Note: the PDK is modified. The flow below ran on IHP SG13G2 with a modified .lib file, in which the cells' delays, pin capacitances and power were randomly rescaled. The results are therefore not those of the original IHP SG13G2. The other PDK files (.lef, .gds, wire RC) are unchanged.

--- src/rtl/zone_stat_cal.sv ---
// Per-zone luminance statistics: max, rounded mean and blended backlight level
// for each zone of words arriving in block order from the frame buffer.
module zone_stat_cal #(
  parameter int WORDS_PER_ZONE = 477,
  parameter int ZONES          = 360,
  parameter int MEAN_K         = 2198,
  parameter int MEAN_SH        = 22,
  parameter int BL_WMAX        = 3
) (
  input  logic        i_pix_clk,
  input  logic        rst_n,
  input  logic        i_frame_start,
  input  logic        i_rd_valid,
  input  logic [31:0] i_rd_data,
  output logic        o_zone_valid,
  output logic [8:0]  o_zone_idx,
  output logic [7:0]  o_zone_max,
  output logic [7:0]  o_zone_mean,
  output logic [7:0]  o_zone_bl,
  output logic        o_frame_done
);

  localparam int WW = $clog2(WORDS_PER_ZONE);

  logic          a_vld_q, a_start_q;
  logic [31:0]   a_data_q;
  logic [WW-1:0] word_q, word_d, word_eff;
  logic [8:0]    zone_q, zone_d, zone_eff;
  logic [7:0]    acc_max_q, acc_max_d;
  logic [18:0]   acc_sum_q, acc_sum_d;
  logic          b_done_q, b_done_d;
  logic [8:0]    b_idx_q, b_idx_d;
  logic          c_vld_q;
  logic [7:0]    c_max_q, c_max_d;
  logic [18:0]   c_sum_q, c_sum_d;
  logic [8:0]    c_idx_q, c_idx_d;
  logic          m_vld_q;
  logic [30:0]   m_prod_q, m_prod_d;
  logic [7:0]    m_max_q, m_max_d;
  logic [8:0]    m_idx_q, m_idx_d;
  logic          o_zone_valid_d, o_frame_done_d;
  logic [8:0]    o_zone_idx_d;
  logic [7:0]    o_zone_max_d, o_zone_mean_d, o_zone_bl_d;
  logic [7:0]    w_max, pix;
  logic [9:0]    w_sum;
  logic          is_last;
  logic [30:0]   rnd, mean_full;
  logic [7:0]    mean8;
  logic [10:0]   blend;

  always_comb begin
    w_max = a_data_q[7:0];
    w_sum = '0;
    pix   = '0;
    for (int n = 0; n < 4; n++) begin
      pix = a_data_q[8*n +: 8];
      if (pix > w_max) w_max = pix;
      w_sum = w_sum + 10'(pix);
    end
  end

  // A frame start seen alongside a word makes that word word 0 of zone 0.
  always_comb begin
    word_eff  = a_start_q ? '0 : word_q;
    zone_eff  = a_start_q ? '0 : zone_q;
    is_last   = a_vld_q && (word_eff == WW'(WORDS_PER_ZONE - 1));
    word_d    = word_eff;
    zone_d    = zone_eff;
    acc_max_d = acc_max_q;
    acc_sum_d = acc_sum_q;
    if (a_vld_q) begin
      if (word_eff == '0) begin
        acc_max_d = w_max;
        acc_sum_d = 19'(w_sum);
      end else begin
        acc_max_d = (w_max > acc_max_q) ? w_max : acc_max_q;
        acc_sum_d = acc_sum_q + 19'(w_sum);
      end
      if (is_last) begin
        word_d = '0;
        zone_d = (zone_eff == 9'(ZONES - 1)) ? '0 : zone_eff + 9'd1;
      end else begin
        word_d = word_eff + WW'(1);
      end
    end
    b_done_d = is_last;
    b_idx_d  = is_last ? zone_eff : b_idx_q;
  end

  always_comb begin
    c_max_d  = b_done_q ? acc_max_q : c_max_q;
    c_sum_d  = b_done_q ? acc_sum_q : c_sum_q;
    c_idx_d  = b_done_q ? b_idx_q   : c_idx_q;
    m_prod_d = c_vld_q ? 31'(c_sum_q) * 31'(MEAN_K) : m_prod_q;
    m_max_d  = c_vld_q ? c_max_q : m_max_q;
    m_idx_d  = c_vld_q ? c_idx_q : m_idx_q;
  end

  always_comb begin
    rnd       = m_prod_q + 31'(2 ** (MEAN_SH - 1));
    mean_full = rnd >> MEAN_SH;
    mean8     = (|mean_full[30:8]) ? 8'hFF : mean_full[7:0];
    blend     = (11'(m_max_q) * 11'(BL_WMAX) + 11'(mean8) * 11'(8 - BL_WMAX)) >> 3;
    o_zone_valid_d = m_vld_q;
    o_frame_done_d = m_vld_q && (m_idx_q == 9'(ZONES - 1));
    o_zone_idx_d   = o_zone_idx;
    o_zone_max_d   = o_zone_max;
    o_zone_mean_d  = o_zone_mean;
    o_zone_bl_d    = o_zone_bl;
    if (m_vld_q) begin
      o_zone_idx_d  = m_idx_q;
      o_zone_max_d  = m_max_q;
      o_zone_mean_d = mean8;
      o_zone_bl_d   = blend[7:0];
    end
  end

  always_ff @(posedge i_pix_clk or negedge rst_n) begin
    if (!rst_n) begin
      a_vld_q      <= 1'b0;
      a_start_q    <= 1'b0;
      a_data_q     <= '0;
      word_q       <= '0;
      zone_q       <= '0;
      acc_max_q    <= '0;
      acc_sum_q    <= '0;
      b_done_q     <= 1'b0;
      b_idx_q      <= '0;
      c_vld_q      <= 1'b0;
      c_max_q      <= '0;
      c_sum_q      <= '0;
      c_idx_q      <= '0;
      m_vld_q      <= 1'b0;
      m_prod_q     <= '0;
      m_max_q      <= '0;
      m_idx_q      <= '0;
      o_zone_valid <= 1'b0;
      o_frame_done <= 1'b0;
      o_zone_idx   <= '0;
      o_zone_max   <= '0;
      o_zone_mean  <= '0;
      o_zone_bl    <= '0;
    end else begin
      a_vld_q      <= i_rd_valid;
      a_start_q    <= i_frame_start;
      a_data_q     <= i_rd_data;
      word_q       <= word_d;
      zone_q       <= zone_d;
      acc_max_q    <= acc_max_d;
      acc_sum_q    <= acc_sum_d;
      b_done_q     <= b_done_d;
      b_idx_q      <= b_idx_d;
      c_vld_q      <= b_done_q;
      c_max_q      <= c_max_d;
      c_sum_q      <= c_sum_d;
      c_idx_q      <= c_idx_d;
      m_vld_q      <= c_vld_q;
      m_prod_q     <= m_prod_d;
      m_max_q      <= m_max_d;
      m_idx_q      <= m_idx_d;
      o_zone_valid <= o_zone_valid_d;
      o_frame_done <= o_frame_done_d;
      o_zone_idx   <= o_zone_idx_d;
      o_zone_max   <= o_zone_max_d;
      o_zone_mean  <= o_zone_mean_d;
      o_zone_bl    <= o_zone_bl_d;
    end
  end

endmodule

--- config.mk ---
export PLATFORM = ihp-sg13g2
export DESIGN_NAME = zone_stat_cal
export DESIGN_NICKNAME = d
export VERILOG_FILES = /design/src/rtl/zone_stat_cal.sv
export SDC_FILE = /design/constraint.sdc
export NUM_CORES = 1
export LEC_CHECK = 0
export BUFFER_PORTS_ARGS = -buffer_cell sg13g2_buf_2
export CORE_MARGIN = 20
export CORE_UTILIZATION = 25
export CTS_CLUSTER_DIAMETER = 80
export DETAILED_ROUTE_END_ITERATION = 12
export LIB_FILES = /design/modified/sg13g2_stdcell_typ_1p20V_25C.lib
export PLACE_DENSITY = 0.45
export SKIP_LAST_GASP = 1
export SYNTH_ARGS = -nofsm -noshare
export SYNTH_HDL_FRONTEND = slang
export SYNTH_SLANG_ARGS = --single-unit
--- constraint.sdc ---
create_clock -name i_pix_clk -period 14.5 [get_ports i_pix_clk]
set_input_delay 0.725 -clock i_pix_clk [delete_from_list [all_inputs] [get_ports i_pix_clk]]
set_output_delay 0.725 -clock i_pix_clk [all_outputs]
set_load 0.1 [all_outputs]
--- ihp-sg13g2_excerpts/config.mk ---
# From ihp-sg13g2/config.mk (excerpt)
# The design's config.mk overrides what is set with ?=.
export DONT_USE_CELLS += \
sg13g2_lgcp_1 \
sg13g2_sighold \
sg13g2_slgcp_1 \
sg13g2_dfrbp_2
export IO_PLACER_V ?= Metal2
export IO_PLACER_H ?= Metal3
export CORE_MARGIN ?= 17.5
export PLACE_DENSITY ?= 0.65
export MIN_ROUTING_LAYER    ?= Metal2
export MAX_ROUTING_LAYER    ?= Metal5
--- ihp-sg13g2_excerpts/tech.lef ---
# From ihp-sg13g2/lef/sg13g2_tech.lef (excerpt)
LAYER Metal2
  TYPE ROUTING ;
  DIRECTION VERTICAL ;
  PITCH 0.48 ;
  WIDTH 0.20 ;
END Metal2
LAYER Metal3
  TYPE ROUTING ;
  DIRECTION HORIZONTAL ;
  PITCH 0.42 ;
  WIDTH 0.20 ;
END Metal3
LAYER Metal4
  TYPE ROUTING ;
  DIRECTION VERTICAL ;
  PITCH 0.48 ;
  WIDTH 0.20 ;
END Metal4
LAYER Metal5
  TYPE ROUTING ;
  DIRECTION HORIZONTAL ;
  PITCH 0.42 ;
  WIDTH 0.20 ;
END Metal5
# From ihp-sg13g2/lef/sg13g2_stdcell.lef (excerpt)
SITE CoreSite
  CLASS CORE ;
  SIZE 0.48 BY 3.78 ;
END CoreSite
--- ihp-sg13g2_excerpts/setRC.tcl ---
# From ihp-sg13g2/setRC.tcl (excerpt)
# Resistance in kohm and capacitance in pF, per um of wire. Final timing uses extracted values instead.
set_layer_rc -layer Metal2 -resistance 2.53519E-03 -capacitance 1.69121E-04
set_layer_rc -layer Metal3 -resistance 1.54329E-03 -capacitance 1.82832E-04
set_layer_rc -layer Metal4 -resistance 6.31424E-04 -capacitance 1.66454E-04
set_layer_rc -layer Metal5 -resistance 6.84051E-04 -capacitance 8.57431E-05
set_wire_rc -signal -resistance 2.07259E-03 -capacitance 1.73072E-04
set_wire_rc -clock -resistance 2.48603E-03 -capacitance 1.44812E-04
--- ihp-sg13g2_excerpts/modified/cells.lib ---
/* Modified .lib (not the original IHP SG13G2 values) */
/* An excerpt, not the whole library; the values are the modified ones that the flow read. Cells:
   for some kinds of gate, the type with the most total area after synthesis of run 1. It also
   covers part of the worst setup path after synthesis of run 1. Delay tables are given for some
   arcs of that path, cut to the rows and columns near its slews and loads. Of an arc's conditions,
   only those that set its delay on the path are kept. Further tables are examples, with their first
   few index points only. Everything else is left out. */
/* /design/modified/sg13g2_stdcell_typ_1p20V_25C.lib (modified) */
library (sg13g2_stdcell_typ_1p20V_25C) {
  delay_model : table_lookup;
  capacitive_load_unit (1,pf);
  leakage_power_unit : "1pW";
  time_unit : "1ns";
  voltage_unit : "1V";
  nom_voltage : 1.2;
  power_lut_template (POWER_7x7ds1) {
    variable_1 : input_transition_time;
    variable_2 : total_output_net_capacitance;
  }
  lu_table_template (TIMING_DELAY_7x7ds1) {
    variable_1 : input_net_transition;
    variable_2 : total_output_net_capacitance;
  }
  power_lut_template (passive_POWER_7x1ds1) {
    variable_1 : input_transition_time;
  }
  cell (sg13g2_a21oi_1) {
    area : 9.072;
    cell_leakage_power : 100.74;
    pin (Y) {
      direction : "output";
      function : "!((A1*A2)+B1)";
      max_capacitance : 0.3;
    }
    pin (A1) {
      direction : "input";
      capacitance : 0.00217002;
    }
    pin (A2) {
      direction : "input";
      capacitance : 0.00219563;
    }
    pin (B1) {
      direction : "input";
      capacitance : 0.00207237;
    }
  }
  cell (sg13g2_a221oi_1) {
    area : 14.5152;
    pin (Y) {
      direction : "output";
      function : "!((A1*A2)+(B1*B2)+C1)";
      max_capacitance : 0.3;
      timing () {
        related_pin : "B1";
        timing_sense : negative_unate;
        timing_type : combinational;
        when : "(A1 * !A2 * B2 * !C1)";
        cell_rise (TIMING_DELAY_7x7ds1) {
          index_1 ("0.0186, 0.0966");
          index_2 ("0.001, 0.0234");
          values ( \
            "0.13361, 0.414725", \
            "0.170947, 0.45633" \
          );
        }
      }
    }
    pin (A1) {
      direction : "input";
      capacitance : 0.00213592;
    }
    pin (A2) {
      direction : "input";
      capacitance : 0.00216178;
    }
    pin (B1) {
      direction : "input";
      capacitance : 0.00210566;
    }
    pin (B2) {
      direction : "input";
      capacitance : 0.00217482;
    }
    pin (C1) {
      direction : "input";
      capacitance : 0.00205625;
    }
  }
  cell (sg13g2_and2_1) {
    area : 9.072;
    cell_leakage_power : 141.738;
    pin (X) {
      direction : "output";
      function : "(A*B)";
      max_capacitance : 0.3;
    }
    pin (A) {
      direction : "input";
      capacitance : 0.00272054;
    }
    pin (B) {
      direction : "input";
      capacitance : 0.00271365;
    }
  }
  cell (sg13g2_and4_1) {
    area : 14.5152;
    pin (X) {
      direction : "output";
      function : "(A*B*C*D)";
      max_capacitance : 0.3;
      timing () {
        related_pin : "C";
        timing_sense : positive_unate;
        timing_type : combinational;
        cell_fall (TIMING_DELAY_7x7ds1) {
          index_1 ("0.0186, 0.0966");
          index_2 ("0.001, 0.0234");
          values ( \
            "0.0919636, 0.165815", \
            "0.140768, 0.21559" \
          );
        }
      }
    }
    pin (A) {
      direction : "input";
      capacitance : 0.00253565;
    }
    pin (B) {
      direction : "input";
      capacitance : 0.0026705;
    }
    pin (C) {
      direction : "input";
      capacitance : 0.00266557;
    }
    pin (D) {
      direction : "input";
      capacitance : 0.00267409;
    }
  }
  cell (sg13g2_buf_1) {
    area : 7.2576;
    cell_leakage_power : 100.388;
    pin (X) {
      direction : "output";
      function : "A";
      max_capacitance : 0.3;
    }
    pin (A) {
      direction : "input";
      capacitance : 0.00219549;
    }
  }
  cell (sg13g2_buf_8) {
    area : 23.5872;
    pin (X) {
      direction : "output";
      function : "A";
      max_capacitance : 2.4;
      timing () {
        related_pin : "A";
        timing_sense : positive_unate;
        timing_type : combinational;
        cell_rise (TIMING_DELAY_7x7ds1) {
          index_1 ("0.174, 0.3294, 0.6408");
          index_2 ("0.001, 0.1872, 0.312");
          values ( \
            "0.159673, 0.262246, 0.321138", \
            "0.207689, 0.316287, 0.374703", \
            "0.273893, 0.395392, 0.452859" \
          );
        }
      }
    }
    pin (A) {
      direction : "input";
      capacitance : 0.00830881;
    }
  }
  cell (sg13g2_dfrbpq_1) {
    area : 48.9888;
    cell_leakage_power : 403.308;
    pin (Q) {
      direction : "output";
      function : "IQ";
      max_capacitance : 0.3;
      timing () {
        related_pin : "CLK";
        timing_sense : non_unate;
        timing_type : rising_edge;
        cell_fall (TIMING_DELAY_7x7ds1) {
          index_1 ("0.0186, 0.0966");
          index_2 ("0.001, 0.0234");
          values ( \
            "0.271542, 0.368048", \
            "0.337733, 0.434461" \
          );
        }
      }
    }
    pin (CLK) {
      direction : "input";
      capacitance : 0.00299125;
      internal_power () {
        rise_power (passive_POWER_7x1ds1) {
          index_1 ("0.0186, 0.0966");
          values ( \
            "0.0110468, 0.0106605" \
          );
        }
      }
    }
    pin (D) {
      direction : "input";
      capacitance : 0.00153319;
    }
    pin (RESET_B) {
      direction : "input";
      capacitance : 0.00549359;
    }
    ff (IQ,IQN) {
      clear : "RESET_B'";
      clocked_on : "CLK";
      next_state : "D";
    }
  }
  cell (sg13g2_inv_1) {
    area : 5.4432;
    cell_leakage_power : 62.3732;
    pin (Y) {
      direction : "output";
      function : "!(A)";
      max_capacitance : 0.3;
      timing () {
        related_pin : "A";
        timing_sense : negative_unate;
        timing_type : combinational;
        cell_rise (TIMING_DELAY_7x7ds1) {
          index_1 ("0.0186, 0.0966");
          index_2 ("0.001, 0.0234, 0.039");
          values ( \
            "0.0269398, 0.111215, 0.167859", \
            "0.0521818, 0.166866, 0.225768" \
          );
        }
      }
    }
    pin (A) {
      direction : "input";
      capacitance : 0.00275275;
    }
  }
  cell (sg13g2_mux2_1) {
    area : 18.144;
    cell_leakage_power : 167.511;
    pin (X) {
      direction : "output";
      function : "(!S*A0)+(S*A1)";
      max_capacitance : 0.3;
      timing () {
        related_pin : "S";
        timing_sense : positive_unate;
        timing_type : combinational;
        when : "(!A0 * A1)";
        cell_fall (TIMING_DELAY_7x7ds1) {
          index_1 ("0.0186, 0.0966");
          index_2 ("0.001, 0.0234, 0.039");
          values ( \
            "0.188322, 0.302939, 0.365724", \
            "0.241373, 0.356387, 0.419817" \
          );
        }
      }
      timing () {
        related_pin : "S";
        timing_sense : negative_unate;
        timing_type : combinational;
        when : "(A0 * !A1)";
        cell_fall (TIMING_DELAY_7x7ds1) {
          index_1 ("0.0186, 0.0966");
          index_2 ("0.001, 0.0234");
          values ( \
            "0.241176, 0.35615", \
            "0.299266, 0.414115" \
          );
        }
      }
      internal_power () {
        related_pin : "S";
        rise_power (POWER_7x7ds1) {
          index_1 ("0.0186, 0.0966");
          index_2 ("0.001, 0.0234");
          values ( \
            "0.0126167, 0.0131457", \
            "0.0124897, 0.012992" \
          );
        }
      }
    }
    pin (A0) {
      direction : "input";
      capacitance : 0.00286397;
    }
    pin (A1) {
      direction : "input";
      capacitance : 0.00297115;
    }
    pin (S) {
      direction : "input";
      capacitance : 0.00520182;
    }
  }
  cell (sg13g2_nand2_1) {
    area : 7.2576;
    cell_leakage_power : 56.0595;
    pin (Y) {
      direction : "output";
      function : "!(A*B)";
      max_capacitance : 0.3;
    }
    pin (A) {
      direction : "input";
      capacitance : 0.00242418;
    }
    pin (B) {
      direction : "input";
      capacitance : 0.00250162;
    }
  }
  cell (sg13g2_nand4_1) {
    area : 10.8864;
    pin (Y) {
      direction : "output";
      function : "!(A*B*C*D)";
      max_capacitance : 0.3;
      timing () {
        related_pin : "B";
        timing_sense : negative_unate;
        timing_type : combinational;
        cell_fall (TIMING_DELAY_7x7ds1) {
          index_1 ("0.0966, 0.174");
          index_2 ("0.001, 0.0234");
          values ( \
            "0.11167, 0.323409", \
            "0.132866, 0.358334" \
          );
        }
      }
    }
    pin (A) {
      direction : "input";
      capacitance : 0.00241167;
    }
    pin (B) {
      direction : "input";
      capacitance : 0.00252869;
    }
    pin (C) {
      direction : "input";
      capacitance : 0.00254442;
    }
    pin (D) {
      direction : "input";
      capacitance : 0.00251945;
    }
  }
  cell (sg13g2_nor2_1) {
    area : 7.2576;
    cell_leakage_power : 67.9973;
    pin (Y) {
      direction : "output";
      function : "!(A+B)";
      max_capacitance : 0.3;
    }
    pin (A) {
      direction : "input";
      capacitance : 0.0022501;
    }
    pin (B) {
      direction : "input";
      capacitance : 0.0021601;
    }
  }
  cell (sg13g2_nor2b_1) {
    area : 9.072;
    pin (Y) {
      direction : "output";
      function : "!(A+!B_N)";
      max_capacitance : 0.3;
      timing () {
        related_pin : "B_N";
        timing_sense : positive_unate;
        timing_type : combinational;
        cell_fall (TIMING_DELAY_7x7ds1) {
          index_1 ("0.0186, 0.0966");
          index_2 ("0.001, 0.0234");
          values ( \
            "0.0819109, 0.156957", \
            "0.12833, 0.205018" \
          );
        }
      }
    }
    pin (A) {
      direction : "input";
      capacitance : 0.00216338;
    }
    pin (B_N) {
      direction : "input";
      capacitance : 0.00167679;
    }
  }
  cell (sg13g2_o21ai_1) {
    area : 9.072;
    cell_leakage_power : 67.1192;
    pin (Y) {
      direction : "output";
      function : "!((A1+A2)*B1)";
      max_capacitance : 0.3;
      timing () {
        related_pin : "A1";
        timing_sense : negative_unate;
        timing_type : combinational;
        cell_rise (TIMING_DELAY_7x7ds1) {
          index_1 ("0.0186, 0.0966, 0.174");
          index_2 ("0.001, 0.0234");
          values ( \
            "0.12633, 0.422655", \
            "0.180208, 0.4839", \
            "0.215241, 0.536316" \
          );
        }
      }
    }
    pin (A1) {
      direction : "input";
      capacitance : 0.00266352;
    }
    pin (A2) {
      direction : "input";
      capacitance : 0.00263907;
    }
    pin (B1) {
      direction : "input";
      capacitance : 0.00253561;
    }
  }
  cell (sg13g2_or2_1) {
    area : 9.072;
    cell_leakage_power : 109.15;
    pin (X) {
      direction : "output";
      function : "(A+B)";
      max_capacitance : 0.3;
    }
    pin (A) {
      direction : "input";
      capacitance : 0.00180219;
    }
    pin (B) {
      direction : "input";
      capacitance : 0.0016769;
    }
  }
  cell (sg13g2_or4_1) {
    area : 14.5152;
    pin (X) {
      direction : "output";
      function : "(A+B+C+D)";
      max_capacitance : 0.3;
      timing () {
        related_pin : "B";
        timing_sense : positive_unate;
        timing_type : combinational;
        cell_fall (TIMING_DELAY_7x7ds1) {
          index_1 ("0.0186, 0.0966");
          index_2 ("0.001, 0.0234");
          values ( \
            "0.333638, 0.493595", \
            "0.382446, 0.542691" \
          );
        }
      }
    }
    pin (A) {
      direction : "input";
      capacitance : 0.00188913;
    }
    pin (B) {
      direction : "input";
      capacitance : 0.00182292;
    }
    pin (C) {
      direction : "input";
      capacitance : 0.001799;
    }
    pin (D) {
      direction : "input";
      capacitance : 0.00173907;
    }
  }
  cell (sg13g2_xnor2_1) {
    area : 14.5152;
    cell_leakage_power : 132.442;
    pin (Y) {
      direction : "output";
      function : "!(A^B)";
      max_capacitance : 0.3;
      timing () {
        related_pin : "B";
        timing_sense : non_unate;
        timing_type : combinational;
        cell_rise (TIMING_DELAY_7x7ds1) {
          index_1 ("0.0186, 0.0966");
          index_2 ("0.001, 0.0234");
          values ( \
            "0.0810808, 0.309961", \
            "0.129755, 0.371904" \
          );
        }
      }
      internal_power () {
        related_pin : "B";
        rise_power (POWER_7x7ds1) {
          index_1 ("0.0186, 0.0966, 0.174");
          index_2 ("0.001, 0.0234, 0.039");
          values ( \
            "0.00906831, 0.00903062, 0.00882489", \
            "0.00868392, 0.00886364, 0.00881996", \
            "0.00869028, 0.00887953, 0.00881684" \
          );
        }
      }
    }
    pin (A) {
      direction : "input";
      capacitance : 0.00517205;
    }
    pin (B) {
      direction : "input";
      capacitance : 0.00468125;
    }
  }
}
Results with the modified .lib:
# == Word level (Yosys, flattened, before mapping) ==
# Cells that the tools add are included.
# totals
register_bits,209
in_bits,36
elab_cells,60
# classes
addsub,8
mul,3
order_cmp,4
n_eq_ne,3
mux,14
n_reduce_logical,5
# ops
operator,n
2-to-1 mux 9 bit,7
2-to-1 mux 8 bit,6
> comparator 8 bit,4
"adder 31 x 22 -> 31 bit, second input constant",1
"multiplier 19 x 11 -> 30 bit, second input constant",1
"== test 9 bit, second input constant",3
adder 19 x 10 -> 19 bit,1
2-to-1 mux 19 bit,1
"adder 9 x 1 -> 9 bit, second input constant",2
adder 10 x 11 -> 11 bit,1
"multiplier 8 x 3 -> 11 bit, second input constant",1
adder 10 x 8 -> 10 bit,1
adder 9 x 8 -> 10 bit,1
"multiplier 8 x 2 -> 10 bit, second input constant",1
adder 8 x 8 -> 9 bit,1
zero test 9 bit,1
logical AND 1 bit,2
AND reduction 2 bit,1
nonzero test 2 bit,1

# == Depth between registers and ports, before layout ==
# Gate-level depths: netlist of run 1.
# depth
word_depth,9
depth_mapped,28

# == Worst setup path before layout of run 1 ==
# No wires, ideal clock.
# synth_path
kind,reg2reg
startpoint,reg a_data_q[13]
endpoint,reg acc_max_q[0]
setup_time_ns,0.231
arrival_ns,5.271
required_ns,14.269
path_slack_ns,8.998
stages_incl_launch_ff,28
path_buffers,9
synth_period_minus_slack_ns,5.502
path_cell_list,dfrbpq_1 > buf_8 > nor2b_1 > o21ai_1 > nand4_1 > buf_4 > a221oi_1 > buf_4 > mux2_2 > xnor2_1 > nor4_1 > or4_1 > buf_2 > a22oi_1 > buf_8 > mux2_2 > buf_8 > a221oi_1 > buf_4 > o21ai_1 > buf_8 > mux2_1 > or2_1 > and4_1 > nor2b_1 > o21ai_1 > buf_8 > mux2_1
# synth_between
elab_chain_len,9
elab_cells_between_ends,11
cone_classes,order compare: 4; mux: 5; reduce/logical: 2
# synth_lines
item,line,text
from (decl),26,logic [31:0] a_data_q;
from (signal assigned),146,a_data_q <= i_rd_data;
> comparator 8 bit,57,if (pix > w_max) w_max = pix;
2-to-1 mux 8 bit *,57,
> comparator 8 bit,57,
2-to-1 mux 8 bit *,57,
> comparator 8 bit,57,
2-to-1 mux 8 bit *,57,
> comparator 8 bit,76,acc_max_d = (w_max > acc_max_q) ? w_max : acc_max_q;
nonzero test 2 bit (no line),n/a,
AND reduction 2 bit (no line),n/a,
to (signal assigned),149,acc_max_q <= acc_max_d;
to (decl),29,"logic [7:0] acc_max_q, acc_max_d;"
# Mark *: on every way between the ends. The rest lies on a longest branch, timed or not. The select of a mux whose other input is x is not followed.
# A chain may end at the register's enable or synchronous reset.

# == Final worst setup path of run 1 ==
# layout_path
startpoint,reg a_data_q[13]
endpoint,reg acc_max_q[5]
# The elaborated chain is that of the path after synthesis.

# == Cells and area after synthesis of run 1, for the excerpt's cell types ==
# synth_cells_by_type
cell,n,total_area_um2
dfrbpq_1,189,9258.9
xnor2_1,165,2395.0
mux2_1,118,2141.0
o21ai_1,208,1887.0
nand2_1,188,1364.4
a21oi_1,136,1233.8
nor2_1,168,1219.3
buf_1,167,1212.0
inv_1,113,615.1
buf_8,24,566.1
a221oi_1,35,508.0
and2_1,38,344.7
nor2b_1,35,317.5
or2_1,30,272.2
nand4_1,22,239.5
and4_1,11,159.7
or4_1,4,58.1
other types (18),413,4666.6
all cells,2064,28458.9

# == Worst setup path after synthesis of run 1, arc by arc ==
# No wires, ideal clock.
# synth_path_start
kind,reg2reg
launch_clock_arrival_ns,0.0000
# synth_path_arcs
cell,pins,edges,in_slew_ns,fanout,load_cap_pF,arc_delay_ns,out_arrival_ns
dfrbpq_1,CLK->Q,rise->fall,0.0000,1,0.0082,0.2866,0.2866
buf_8,A->X,fall->fall,0.0617,8,0.0202,0.1220,0.4087
nor2b_1,B_N->Y,fall->fall,0.0332,1,0.0026,0.0960,0.5047
o21ai_1,A1->Y,fall->rise,0.0320,1,0.0026,0.1569,0.6616
nand4_1,B->Y,rise->fall,0.1247,1,0.0034,0.1430,0.8046
buf_4,A->X,fall->fall,0.1006,3,0.0084,0.1436,0.9481
a221oi_1,B1->Y,fall->rise,0.0333,1,0.0037,0.1752,1.1233
buf_4,A->X,rise->rise,0.1658,7,0.0265,0.2170,1.3403
mux2_2,S->X,rise->fall,0.0667,3,0.0095,0.3394,1.6798
xnor2_1,B->Y,fall->rise,0.0807,2,0.0044,0.1564,1.8362
nor4_1,C->Y,rise->fall,0.1306,1,0.0018,0.0965,1.9327
or4_1,B->X,fall->fall,0.0580,1,0.0025,0.3690,2.3017
[... 4 more ...],n/a,n/a,n/a,n/a,n/a,n/a,n/a
buf_8,A->X,fall->fall,0.0782,6,0.0134,0.1294,3.1972
a221oi_1,B1->Y,fall->rise,0.0307,1,0.0037,0.1739,3.3711
buf_4,A->X,rise->rise,0.1663,4,0.0098,0.1979,3.5690
o21ai_1,A1->Y,rise->fall,0.0467,1,0.0082,0.1652,3.7342
buf_8,A->X,fall->fall,0.1308,10,0.0369,0.1677,3.9018
mux2_1,S->X,fall->fall,0.0449,3,0.0071,0.2375,4.1394
or2_1,B->X,fall->fall,0.0834,1,0.0026,0.2158,4.3552
and4_1,C->X,fall->fall,0.0517,2,0.0038,0.1221,4.4773
nor2b_1,B_N->Y,fall->fall,0.0349,1,0.0025,0.0966,4.5739
o21ai_1,A2->Y,fall->rise,0.0358,1,0.0084,0.2229,4.7968
buf_8,A->X,rise->rise,0.2316,8,0.0420,0.2005,4.9974
mux2_1,S->X,rise->fall,0.0584,1,0.0015,0.2736,5.2710
# synth_capture
arrival_ns,5.2710
required_ns,14.2691
path_slack_ns,8.9981

Results with the modified .lib:
==> reports/results.ini, run 1 <==
[layout]
syn2layout_area_growth_pct = 4.97
drive_gt1_frac = 0.0672
fin_nets = 2102
fin_area_mm2 = 0.0299
final_util = 0.267
n_antenna_cell = 0
layout.cells.non_filler = 2067

[clock_network]
clock_path_buffers = 3
ctsResizeCount = 0
cts_root_buf = buf_16
clk_pin_slew_ns = 0.03
postCtsSetupBuffers = 0
cts.htree.levels = 5
cts_tree = built
cts_num_sinks = 189
clk_latency_ns = 0.42
ctsHoldBuffers = 0
cts_buffers = 49

[synthesis]
syn_area_mm2 = 0.0285
synthFlopType = dfrbpq_1
yosysSeqAreaShare = 0.325
synth_compound_area_frac = 0.173
synthXorXnorAreaFrac = 0.108
synth_cell_types = 35
ys_warn_count = 1
synth-simple-area-share = 0.211
syn_inst = 2064
synthMuxAreaShare = 0.0773
synth_area_per_cell_um2 = 13.8
synth_comb_area_leader = simple AND/OR/NAND/NOR gates
ys_seq_elements = 189
syn_nets = 2100

[sta]
tightest_slew_ns = 1.04
post-route-period-util = 0.521
worst_slack_ns = 6.94
tns_ns = 0
slew_headroom = 0.586
hold_violations = 0
clock-skew-final_ns = 0.00867
min_period_ns = 7.56
drv_fanout = 1
whs_ns = 0.441
rsz0062_at_grt = false
setup_viol = 0
timing.fmax_mhz = 132
drv_slew = 0

[die]
initial_core_util = 0.254
die-area_mm2 = 0.142
num_rows = 88
well_tap_count = 0
die_h_um = 377
dieWidth_um = 377
core_mm2 = 0.112
ioPinCount = 71

[placed_design]
io_buffers = 70
placed_cells = 2015
gp_congestion = 0.491
dpl_cell_area_mm2 = 0.0276
dpl_worst_slack_ns = 6.99
hpwl_mm = 44.8

[critical_path]
worstSetupStartpoint = a_data_q[13]
rrSetupSlack_ns = 6.94
worstPathMaxFanout = 8
reg2regPathDepth = 19
regToRegEndpoint = acc_max_q[5]
cp.arrival_ns = 7.74
critPathKind = reg -> reg
cp-start-kind = register
worst_path_most_repeated_cell = o21ai_1
crit_path_end_kind = register
critPathMaxStageDelay_ns = 0.84
worstPathRequired_ns = 14.68
cpMaxStageDelayCell = o21ai_1
r2r-start = a_data_q[13]
crit_chain = nor2b_1 > o21ai_1 > nand4_1 > a221oi_1 > mux2_2 > xnor2_1 > nor4_1 > or4_1 > a22oi_1 > mux2_2 > a221oi_1 > o21ai_1 > buf_1 > mux2_1 > or2_1 > and4_1 > nor2b_1 > o21ai_1 > mux2_1

[detailed_routing]
dr.pass1.iters = 4
dr_wl_metal4_mm = 1.04
wl_metal2_mm = 29.3
antenna_left = 0
first_iter_violations = 641
vias_per_cell = 6.54
wl_per_cell_um = 27.2
wl_metal3_mm = 25.9
vias = 13500
drc = 0
wl_mm = 56.3

[hold_path]
min_path_type = in -> reg
hold_path_end = a_data_q[16]
hold_path_depth = 1
hold_start = i_rd_data[16]

[status]
violations = max-fanout violations
status = finished with violations

[pwr]
fin_total_pwr_mw = 1.90
power_leakage_nw = 4110
peakVddDrop_uv = 1250
powerDensity_mw_per_mm2 = 63.6

[global_route]
grt_pass1_vias = 13600
grt_max_degree = 17
grt.overflow.total = 0
grt.total_usage = 0.0511
grt_first_pass_wirelength_mm = 88.8
antenna_found_initial = 0

[flow_run]
cap_violations = 0

where the power goes:
| group | internal [mW] | switching, mW |
|---|---|---|
| Sequential | 0.738 | 0.0265 |
| Clock | 0.671 | 0.199 |
| Combinational | 0.131 | 0.131 |
| Total | 1.54 | 0.357 |
cell type report:
cell class	instances	area [um^2]
clock buffers	49	2220
clock inverters	3	16.3
fillers	7724	82200
inverters	113	615
multi-input cells	1512	16200
flip-flops and latches	189	9260
repair buffers	201	1590
layout by cell type, fill, tap and decap left out, types with 49 or more instances in the layout:
cell type / count
a21o_1: 51
a21oi_1: 136
buf_1: 131
buf_16: 49
buf_2: 70
dfrbpq_1: 189
inv_1: 116
mux2_1: 118
nand2_1: 188
nand3_1: 69
nor2_1: 168
o21ai_1: 208
xnor2_1: 165
worst max path at each step:
| stage | endpoint | slack (ns) | cells past startpoint |
|---|---|---|---|
| after floorplan | acc_max_q[0] | 9.00 | 27 |
| after global placement | acc_max_q[2] | 7.27 | 19 |
| after detailed placement | acc_max_q[5] | 6.99 | 19 |
| after CTS | acc_max_q[6] | 6.94 | 19 |
| after global routing | acc_max_q[1] | 6.33 | 19 |
| final | acc_max_q[5] | 6.94 | 19 |
state kept, by name, summed over array words and instances (netlist names), 8 cells and up:
signal and cells:
o_zone_bl 8, acc_max_q 8, a_data_q 32, b_idx_q 9
m_idx_q 9, acc_sum_q 19, zone_q 9, c_sum_q 19
o_zone_idx 9, o_zone_max 8, c_idx_q 9, word_q 9
o_zone_mean 8, m_prod_q 10, m_max_q 8, c_max_q 8
per-layer routing:
layer	global-route usage	part of all wire	up-vias
Metal2	0.122	0.52	6221
Metal3	0.0855	0.46	221
Metal1	-	-	7068
Metal5	0	0	-
Metal4	0.000206	0.018	0
critical path: cells and delay by family, from the launching register on:
kind	cells	cell delay, ns
AO/OA/AOI/OAI	6	2.94
multiplexers	4	1.95
AND/OR/NAND/NOR	7	1.52
flip-flops	1	0.40
buffers and inverters	1	0.31
XOR/XNOR	1	0.19
cell usage after synthesis, types with 40 or more instances:
cell	count	area, um^2
a21o_1	51	648
a21oi_1	136	1230
a22oi_1	48	521
buf_1	167	1210
buf_2	41	372
dfrbpq_1	189	9260
inv_1	113	615
mux2_1	118	2140
nand2_1	188	1360
nand3_1	69	626
nor2_1	168	1220
nor3_1	40	363
o21ai_1	208	1890
xnor2_1	165	2400
xor2_1	46	668
cells by family (layout without fill, tap and decap cells):
kind of cell / count (synthesis) / in the layout
and+or+nand+nor: 694 / 694
AOI/OAI and AO/OA: 486 / 486
buffers and inverters: 363 / 366
xor gates and xnor gates: 211 / 211
DFF: 189 / 189
muxes: 121 / 121
Power figures use the tool's default switching activity.
==> run 2: changes to the inputs <==
--- a/config.mk
+++ b/config.mk
@@ -5,13 +5,14 @@
 export SDC_FILE = /design/constraint.sdc
 export NUM_CORES = 1
 export LEC_CHECK = 0
+export ABC_AREA = 1
 export BUFFER_PORTS_ARGS = -buffer_cell sg13g2_buf_2
 export CORE_MARGIN = 20
 export CORE_UTILIZATION = 25
 export CTS_CLUSTER_DIAMETER = 80
 export DETAILED_ROUTE_END_ITERATION = 12
 export LIB_FILES = /design/modified/sg13g2_stdcell_typ_1p20V_25C.lib
-export PLACE_DENSITY = 0.45
+export PLACE_DENSITY = 0.46
 export SKIP_LAST_GASP = 1
 export SYNTH_ARGS = -nofsm -noshare
 export SYNTH_HDL_FRONTEND = slang
==> constraint.sdc (replaced) <==
create_clock -name i_pix_clk -period 6.15 [get_ports i_pix_clk]
set_input_delay 0.3075 -clock i_pix_clk [delete_from_list [all_inputs] [get_ports i_pix_clk]]
set_output_delay 0.3075 -clock i_pix_clk [all_outputs]
set_load 0.1 [all_outputs]
Results with the modified .lib:
==> run 2 against run 1 <==
The run still ends with max-fanout violations unresolved. Total power is 130% higher. Clock skew is 0.014 ns higher. Non-clock buffer count is 23 lower. Register-to-register slack worse by 5.1 ns. First-iteration DRC count is 33% lower. Largest power group unchanged.
==> reports/results.ini, run 2 <==
[clock_network]
cts.htree.levels = 5  ; unchanged
cts_root_buf = buf_16
postCtsSetupBuffers = 0  ; unchanged
ctsResizeCount = 0  ; unchanged
cts_tree = built
clk_latency_ns = 0.43  ; about the same
clk_pin_slew_ns = 0.03  ; about the same
clock_path_buffers = 3  ; unchanged
cts_num_sinks = 189  ; unchanged
cts_buffers = 49  ; unchanged

[sta]
post-route-period-util = 0.703  ; +0.181
tns_ns = 0  ; unchanged
hold_violations = 0  ; unchanged
clock-skew-final_ns = 0.0223  ; +0.0137 ns
drv_slew = 0  ; unchanged
tightest_slew_ns = 0.371  ; -0.668 ns
min_period_ns = 4.32  ; -3.24 ns
setup_viol = 0  ; unchanged
drv_fanout = 1  ; unchanged
rsz0062_at_grt = false
slew_headroom = 0.852  ; +0.266
timing.fmax_mhz = 231  ; +75%

[detailed_routing]
first_iter_violations = 429  ; -33%
wl_per_cell_um = 20.8  ; -24%
drc = 0  ; unchanged
antenna_left = 0  ; unchanged
wl_metal3_mm = 21.6  ; -17%
wl_metal2_mm = 23.9  ; -18%
vias_per_cell = 5.64  ; -14%
wl_mm = 45.9  ; -18%
dr.pass1.iters = 4  ; unchanged
dr_wl_metal4_um = 399  ; -61%
vias = 12500  ; -7.8%

[global_route]
grt.overflow.total = 0  ; unchanged
grt_pass1_vias = 12700  ; -6.2%
grt_first_pass_wirelength_mm = 75.5  ; -15%
grt_max_degree = 17  ; unchanged
antenna_found_initial = 0  ; unchanged
grt.total_usage = 0.0467  ; -0.00432

[flow_run]
cap_violations = 0  ; unchanged

[die]
core_mm2 = 0.100  ; -11%
well_tap_count = 0  ; unchanged
die-area_mm2 = 0.130  ; -9.0%
die_h_um = 360  ; -4.6%
initial_core_util = 0.255  ; +0.00143
dieWidth_um = 360  ; -4.6%
ioPinCount = 71  ; unchanged
num_rows = 83  ; -5.7%

[pwr]
power_leakage_nw = 3610  ; -12%
powerDensity_mw_per_mm2 = 151  ; +140%
peakVddDrop_uv = 9910  ; +690%

[critical_path]
cp.arrival_ns = 4.52  ; -3.22 ns
rrSetupSlack_ns = 1.83  ; -5.11 ns
worst_path_most_repeated_cell = nand2_2
r2r-start = a_data_q[6]
crit_path_end_kind = register
critPathKind = reg -> reg
worstPathMaxFanout = 8  ; unchanged
worstPathRequired_ns = 6.35  ; -8.33 ns
cp-start-kind = register
reg2regPathDepth = 40  ; +21
critPathMaxStageDelay_ns = 0.35  ; -0.49 ns
cpMaxStageDelayCell = dfrbpq_1
regToRegEndpoint = acc_max_q[4]

[synthesis]
synth_top_area_cell = dfrbpq_1
ys_warn_count = 1  ; unchanged
yosys.area.top_type_share = 0.362  ; +0.0362
syn_inst = 2066  ; +0.097%
yosys-top-cells-count = nand2_1 (545), inv_1 (210), nor2_1 (199)
syn_area_mm2 = 0.0256  ; -10%
synthTopCellsByArea = dfrbpq_1 (36%), nand2_1 (15%), nand3_1 (5.7%)
syn_nets = 2102  ; +0.095%
synth_area_per_cell_um2 = 12.4  ; -10%
synth_cell_types = 38  ; +8.6%
yosysSeqAreaShare = 0.362  ; +0.0362
yosysMostFrequentCell = nand2_1
ys_seq_elements = 189  ; unchanged
synthFlopType = dfrbpq_1

[hold_path]
hold_start = o_zone_bl[6]
hold_path_end = o_zone_bl[6]
hold_path_depth = 2  ; +1
min_path_type = reg -> reg

[layout]
syn2layout_area_growth_pct = 10.8
reg_top3 = a_data_q (32), acc_sum_q (19), c_sum_q (19)
nFillCells = 6961  ; -9.9%
final_util = 0.283  ; +0.0164
final_cell_mix = nand2_1 (545), inv_1 (213), nor2_1 (199)
fin_nets = 2244  ; +6.8%
final_common_cell = nand2_1
n_antenna_cell = 0  ; unchanged
largest_reg_flops = 32  ; unchanged
largest_register = a_data_q
drive_gt1_frac = 0.138  ; +0.0708

[status]
violations = max-fanout violations
status = finished with violations

[placed_design]
io_buffers = 70  ; unchanged
hpwl_mm = 37.7  ; -16%
gp_congestion = 0.494  ; +0.59%

==> run 2: cell count changes after synthesis, sizes merged, moves of 103 or more <==
cell,previous run,this run
o21ai,208,54
nand2,188,647
xnor2,165,46
mux2,121,18
buf,250,87
inv,113,247
==> run 2: final cells by class <==
type | count | area [um^2] | share of cell area
flip-flops and latches | 189 | 9260 | 0.326
inverters | 247 | 1430 | 0.0504
multi-input cells | 1543 | 13700 | 0.483
repair buffers | 178 | 1730 | 0.0609
clock inverters | 3 | 16.3 | 0.000576
clock buffers | 49 | 2220 | 0.0783
==> run 2: per-stage QoR <==
| stage | std cells | hold WS (ns) | power, mW | area (um^2) | setup WS [ns] |
|---|---|---|---|---|---|
| floorplan | 2066 | 0.346 | 2.16 | 25600 | 2.48 |
| global placement | 2123 | 0.449 | 2.23 | 25600 | 2.02 |
| detailed placement | 2123 | 0.449 | 2.24 | 25600 | 1.89 |
| CTS | 2209 | 0.466 | 4.32 | 28400 | 1.84 |
| global route | 2209 | 0.480 | 4.44 | 28400 | 1.27 |
| finish | 2209 | 0.476 | 4.28 | 28400 | 1.83 |
==> run 2: repair_timing <==
item                                    CTS  global route
endpoints found under the hold margin    34             0
hold buffers                             34             0
endpoints found under the setup margin    0             0
==> run 2: power by group <==
part / switching, mW / internal (mW)
sequential: 0.0444 / 1.75
combinational: 0.249 / 0.199
clock: 0.457 / 1.58
total: 0.751 / 3.53
==> run 2: worst max path at each step <==
stage                            start           end  slack [ns]  cells after the start
final                      a_data_q[6]  acc_max_q[4]        1.83                     40
after global routing       a_data_q[6]  acc_max_q[4]        1.27                     35
after CTS                  a_data_q[6]  acc_max_q[7]        1.84                     35
after detailed placement   a_data_q[6]  acc_max_q[1]        1.89                     35
after global placement    a_data_q[14]  acc_max_q[7]        2.02                     35
after floorplan            a_data_q[6]  acc_max_q[7]        2.48                     44
==> run 2: cell families (layout without fill, tap and decap cells) <==
| group | after synthesis | after routing | share of synthesized area |
|---|---|---|---|
| and+or+nand+nor | 1227 | 1227 | 0.399 |
| muxes | 18 | 18 | 0.0128 |
| buffers and inverters | 334 | 477 | 0.103 |
| xor gates and xnor gates | 74 | 74 | 0.0419 |
| DFF | 189 | 189 | 0.362 |
| AOI/OAI and AO/OA | 224 | 224 | 0.0821 |
==> run 2: critical path: cells and delay by family, from the launching register on <==
kind                   cells  cell delay (ns)
buffers and inverters      3             0.41
and+or+nand+nor           37             3.33
DFF                        1             0.35
==> run 2: per-layer routing <==
metal,share of wire,up-vias,track usage
Metal2,0.52,5510,0.107
Metal5,0,-,0
Metal3,0.47,70,0.0818
Metal4,0.0087,0,0.000324
Metal1,-,6873,-
==> run 3: changes to the inputs <==
==> constraint.sdc (replaced) <==
create_clock -name i_pix_clk -period 3.9 [get_ports i_pix_clk]
set_input_delay 0.195 -clock i_pix_clk [delete_from_list [all_inputs] [get_ports i_pix_clk]]
set_output_delay 0.195 -clock i_pix_clk [all_outputs]
set_load 0.1 [all_outputs]
Results with the modified .lib:
==> run 3 against run 2 <==
The flow still finishes with violations (max-fanout violations). Global-route usage increased by 0.053 points. Setup slack got worse by 1.8 ns. Register-to-register slack got worse by 1.8 ns. Utilization increased by 1.5 points. Non-clock buffer count increased by 118. Clock power increased by 57%.
==> reports/results.ini, run 3 (same netlist as run 2, synthesis figures left out) <==
[status]
status = finished with violations
violations = max-fanout violations

[sta]
timing.fmax_mhz = 256  ; +11%
drv_fanout = 1  ; unchanged
setup_viol = 0  ; unchanged
post-route-period-util = 1.00  ; +0.297
tns_ns = 0  ; unchanged
tightest_slew_ns = 0.384  ; +0.0128 ns
hold_violations = 0  ; unchanged
slew_headroom = 0.847  ; -0.00509
rsz0062_at_grt = true
worst_slack_ns = 0.000333  ; -1.83 ns
whs_ns = 0.198  ; -0.278 ns
min_period_ns = 3.90  ; -0.423 ns
drv_slew = 0  ; unchanged
clock-skew-final_ns = 0.0143  ; -0.00806 ns

[critical_path]
worstSetupStartpoint = a_data_q[14]
worstPathRequired_ns = 4.11  ; -2.24 ns
worstPathMaxFanout = 8  ; unchanged
rrSetupSlack_ns = 0.0003  ; -1.83 ns
crit_path_end_kind = register
worst_path_most_repeated_cell = nand2_2
critPathMaxStageDelay_ns = 0.35  ; about the same
cp.arrival_ns = 4.11  ; -0.41 ns
r2r-start = a_data_q[14]
critPathKind = reg -> reg
cp-start-kind = register
cpMaxStageDelayCell = dfrbpq_2
regToRegEndpoint = acc_max_q[7]
reg2regPathDepth = 40  ; unchanged

[placed_design]
hpwl_mm = 38.6  ; +2.3%
io_buffers = 70  ; unchanged
dpl_cell_area_mm2 = 0.0258  ; +1.1%
dpl_worst_slack_ns = -0.0848  ; -1.98 ns
placed_cells = 2159  ; +1.7%
gp_congestion = 0.496  ; +0.36%

[detailed_routing]
wl_per_cell_um = 20.6  ; -1.1%
dr.pass1.iters = 4  ; unchanged
drc = 0  ; unchanged
first_iter_violations = 424  ; -1.2%
wl_metal2_mm = 25.8  ; +7.7%
vias = 12800  ; +3.1%
antenna_left = 0  ; unchanged
wl_metal3_mm = 21.5  ; -0.69%
wl_mm = 47.8  ; +4.1%
vias_per_cell = 5.52  ; -2.1%
dr_wl_metal4_um = 550  ; +38%

[global_route]
grt_max_degree = 17  ; unchanged
grt_first_pass_wirelength_mm = 76.4  ; +1.2%
antenna_found_initial = 0  ; unchanged
grt.total_usage = 0.0473  ; +0.000532
grt_pass1_vias = 12900  ; +1.7%
grt.overflow.total = 0  ; unchanged

[die]
ioPinCount = 71  ; unchanged
die_h_um = 360  ; unchanged
num_rows = 83  ; unchanged
die-area_mm2 = 0.130  ; unchanged
core_mm2 = 0.100  ; unchanged
initial_core_util = 0.255  ; unchanged
dieWidth_um = 360  ; unchanged
well_tap_count = 0  ; unchanged

[clock_network]
cts.htree.levels = 5  ; unchanged
cts_root_buf = buf_16
clk_pin_slew_ns = 0.03  ; about the same
cts_tree = built
cts_buffers = 49  ; unchanged
cts_num_sinks = 189  ; unchanged
clk_latency_ns = 0.42  ; about the same
clock_path_buffers = 3  ; unchanged

[pwr]
power_frac_clock = 0.471  ; -0.006
switchingPower_mw = 1.21  ; +61%
fin_total_pwr_mw = 6.83  ; +59%
seq_power_share = 0.414  ; -0.004
power_leakage_nw = 3550  ; -1.7%
internal-power_mw = 5.61  ; +59%
peakVddDrop_uv = 12800  ; +29%
p_comb_frac = 0.115  ; +0.010
swShare = 0.177  ; +0.00183
powerDensity_mw_per_mm2 = 228  ; +51%

[layout]
reg_top3 = a_data_q (32), acc_sum_q (19), c_sum_q (19)
largest_register = a_data_q
final_common_cell = nand2_1
drive_gt1_frac = 0.207  ; +0.0686
nFillCells = 6913  ; -0.69%
fin_area_mm2 = 0.0299  ; +5.4%
final_cell_mix = nand2_1 (479), inv_1 (203), buf_1 (179)
syn2layout_area_growth_pct = 16.7
n_antenna_cell = 0  ; unchanged
largest_reg_flops = 32  ; unchanged
final_util = 0.298  ; +0.0152
multi_input_area_mm2 = 0.0142  ; +3.6%
layout.cells.non_filler = 2327  ; +5.3%
fin_nets = 2362  ; +5.3%
regArea_mm2 = 0.00932  ; +0.61%

[hold_path]
min_path_type = in -> async

[flow_run]
cap_violations = 0  ; unchanged

==> run 3: cell count changes in the layout (fill, tap and decap cells not counted), moves of 7 or more <==
cell | before | now
dfrbpq_2 | 0 | 31
a21oi_1 | 152 | 132
dfrbpq_1 | 189 | 158
a21oi_2 | 5 | 25
nor2_2 | 24 | 54
nand2_2 | 102 | 168
inv_4 | 5 | 12
nand2_1 | 545 | 479
buf_1 | 74 | 179
buf_2 | 70 | 78
inv_1 | 213 | 203
nor2_1 | 199 | 169
==> run 3: worst max-delay path by stage <==
stage | end | cells past startpoint | slack [ns]
after floorplan | acc_max_q[7] | 44 | 0.23
after global placement | acc_max_q[4] | 35 | 0.03
after detailed placement | acc_max_q[0] | 34 | -0.08
after CTS | acc_max_q[3] | 37 | 0.00007
after global routing | acc_max_q[1] | 34 | -0.39
final | acc_max_q[7] | 40 | 0.0003
==> run 3: layout make-up <==
type	count	share of cell area
inverter	247	0.0493
clock buffer	49	0.0744
clock inverter	3	0.000546
multi-input combinational	1543	0.475
timing repair buffer	296	0.0890
sequential	189	0.312
==> run 3: power by group through the flow <==
stage / registers [mW] / clock network [mW] / logic (mW)
after floorplan: 2.81 / 0 / 0.594
after global placement: 2.85 / 0 / 0.672
after detailed placement: 2.85 / 0 / 0.687
after CTS: 2.83 / 3.26 / 0.729
after global routing: 2.84 / 3.34 / 0.887
final: 2.83 / 3.21 / 0.783
==> run 3: per-layer routing <==
| metal | share of wire | vias up | track usage |
|---|---|---|---|
| Metal1 | - | 7138 | - |
| Metal2 | 0.54 | 5561 | 0.111 |
| Metal3 | 0.45 | 137 | 0.0812 |
| Metal4 | 0.011 | 4 | 0 |
| Metal5 | 0.00098 | - | 0 |
==> run 3: critical path, delay by kind of cell (launching register included) <==
kind	cells	cell delay, ns
AND/OR/NAND/NOR	34	2.80
flip-flops	1	0.35
AO/OA/AOI/OAI	1	0.13
buffers and inverters	5	0.37
==> run 3: what timing repair did <==
| item | 4_1_cts | 5_1_grt |
|---|---|---|
| setup buffers | 11 | 72 |
| gates resized for setup | 9 | 171 |
| pin swaps | 9 | 89 |
| endpoints found under the setup margin | 8 | 31 |
| hold endpoints to repair | 34 | 0 |
| hold buffers | 34 | 0 |
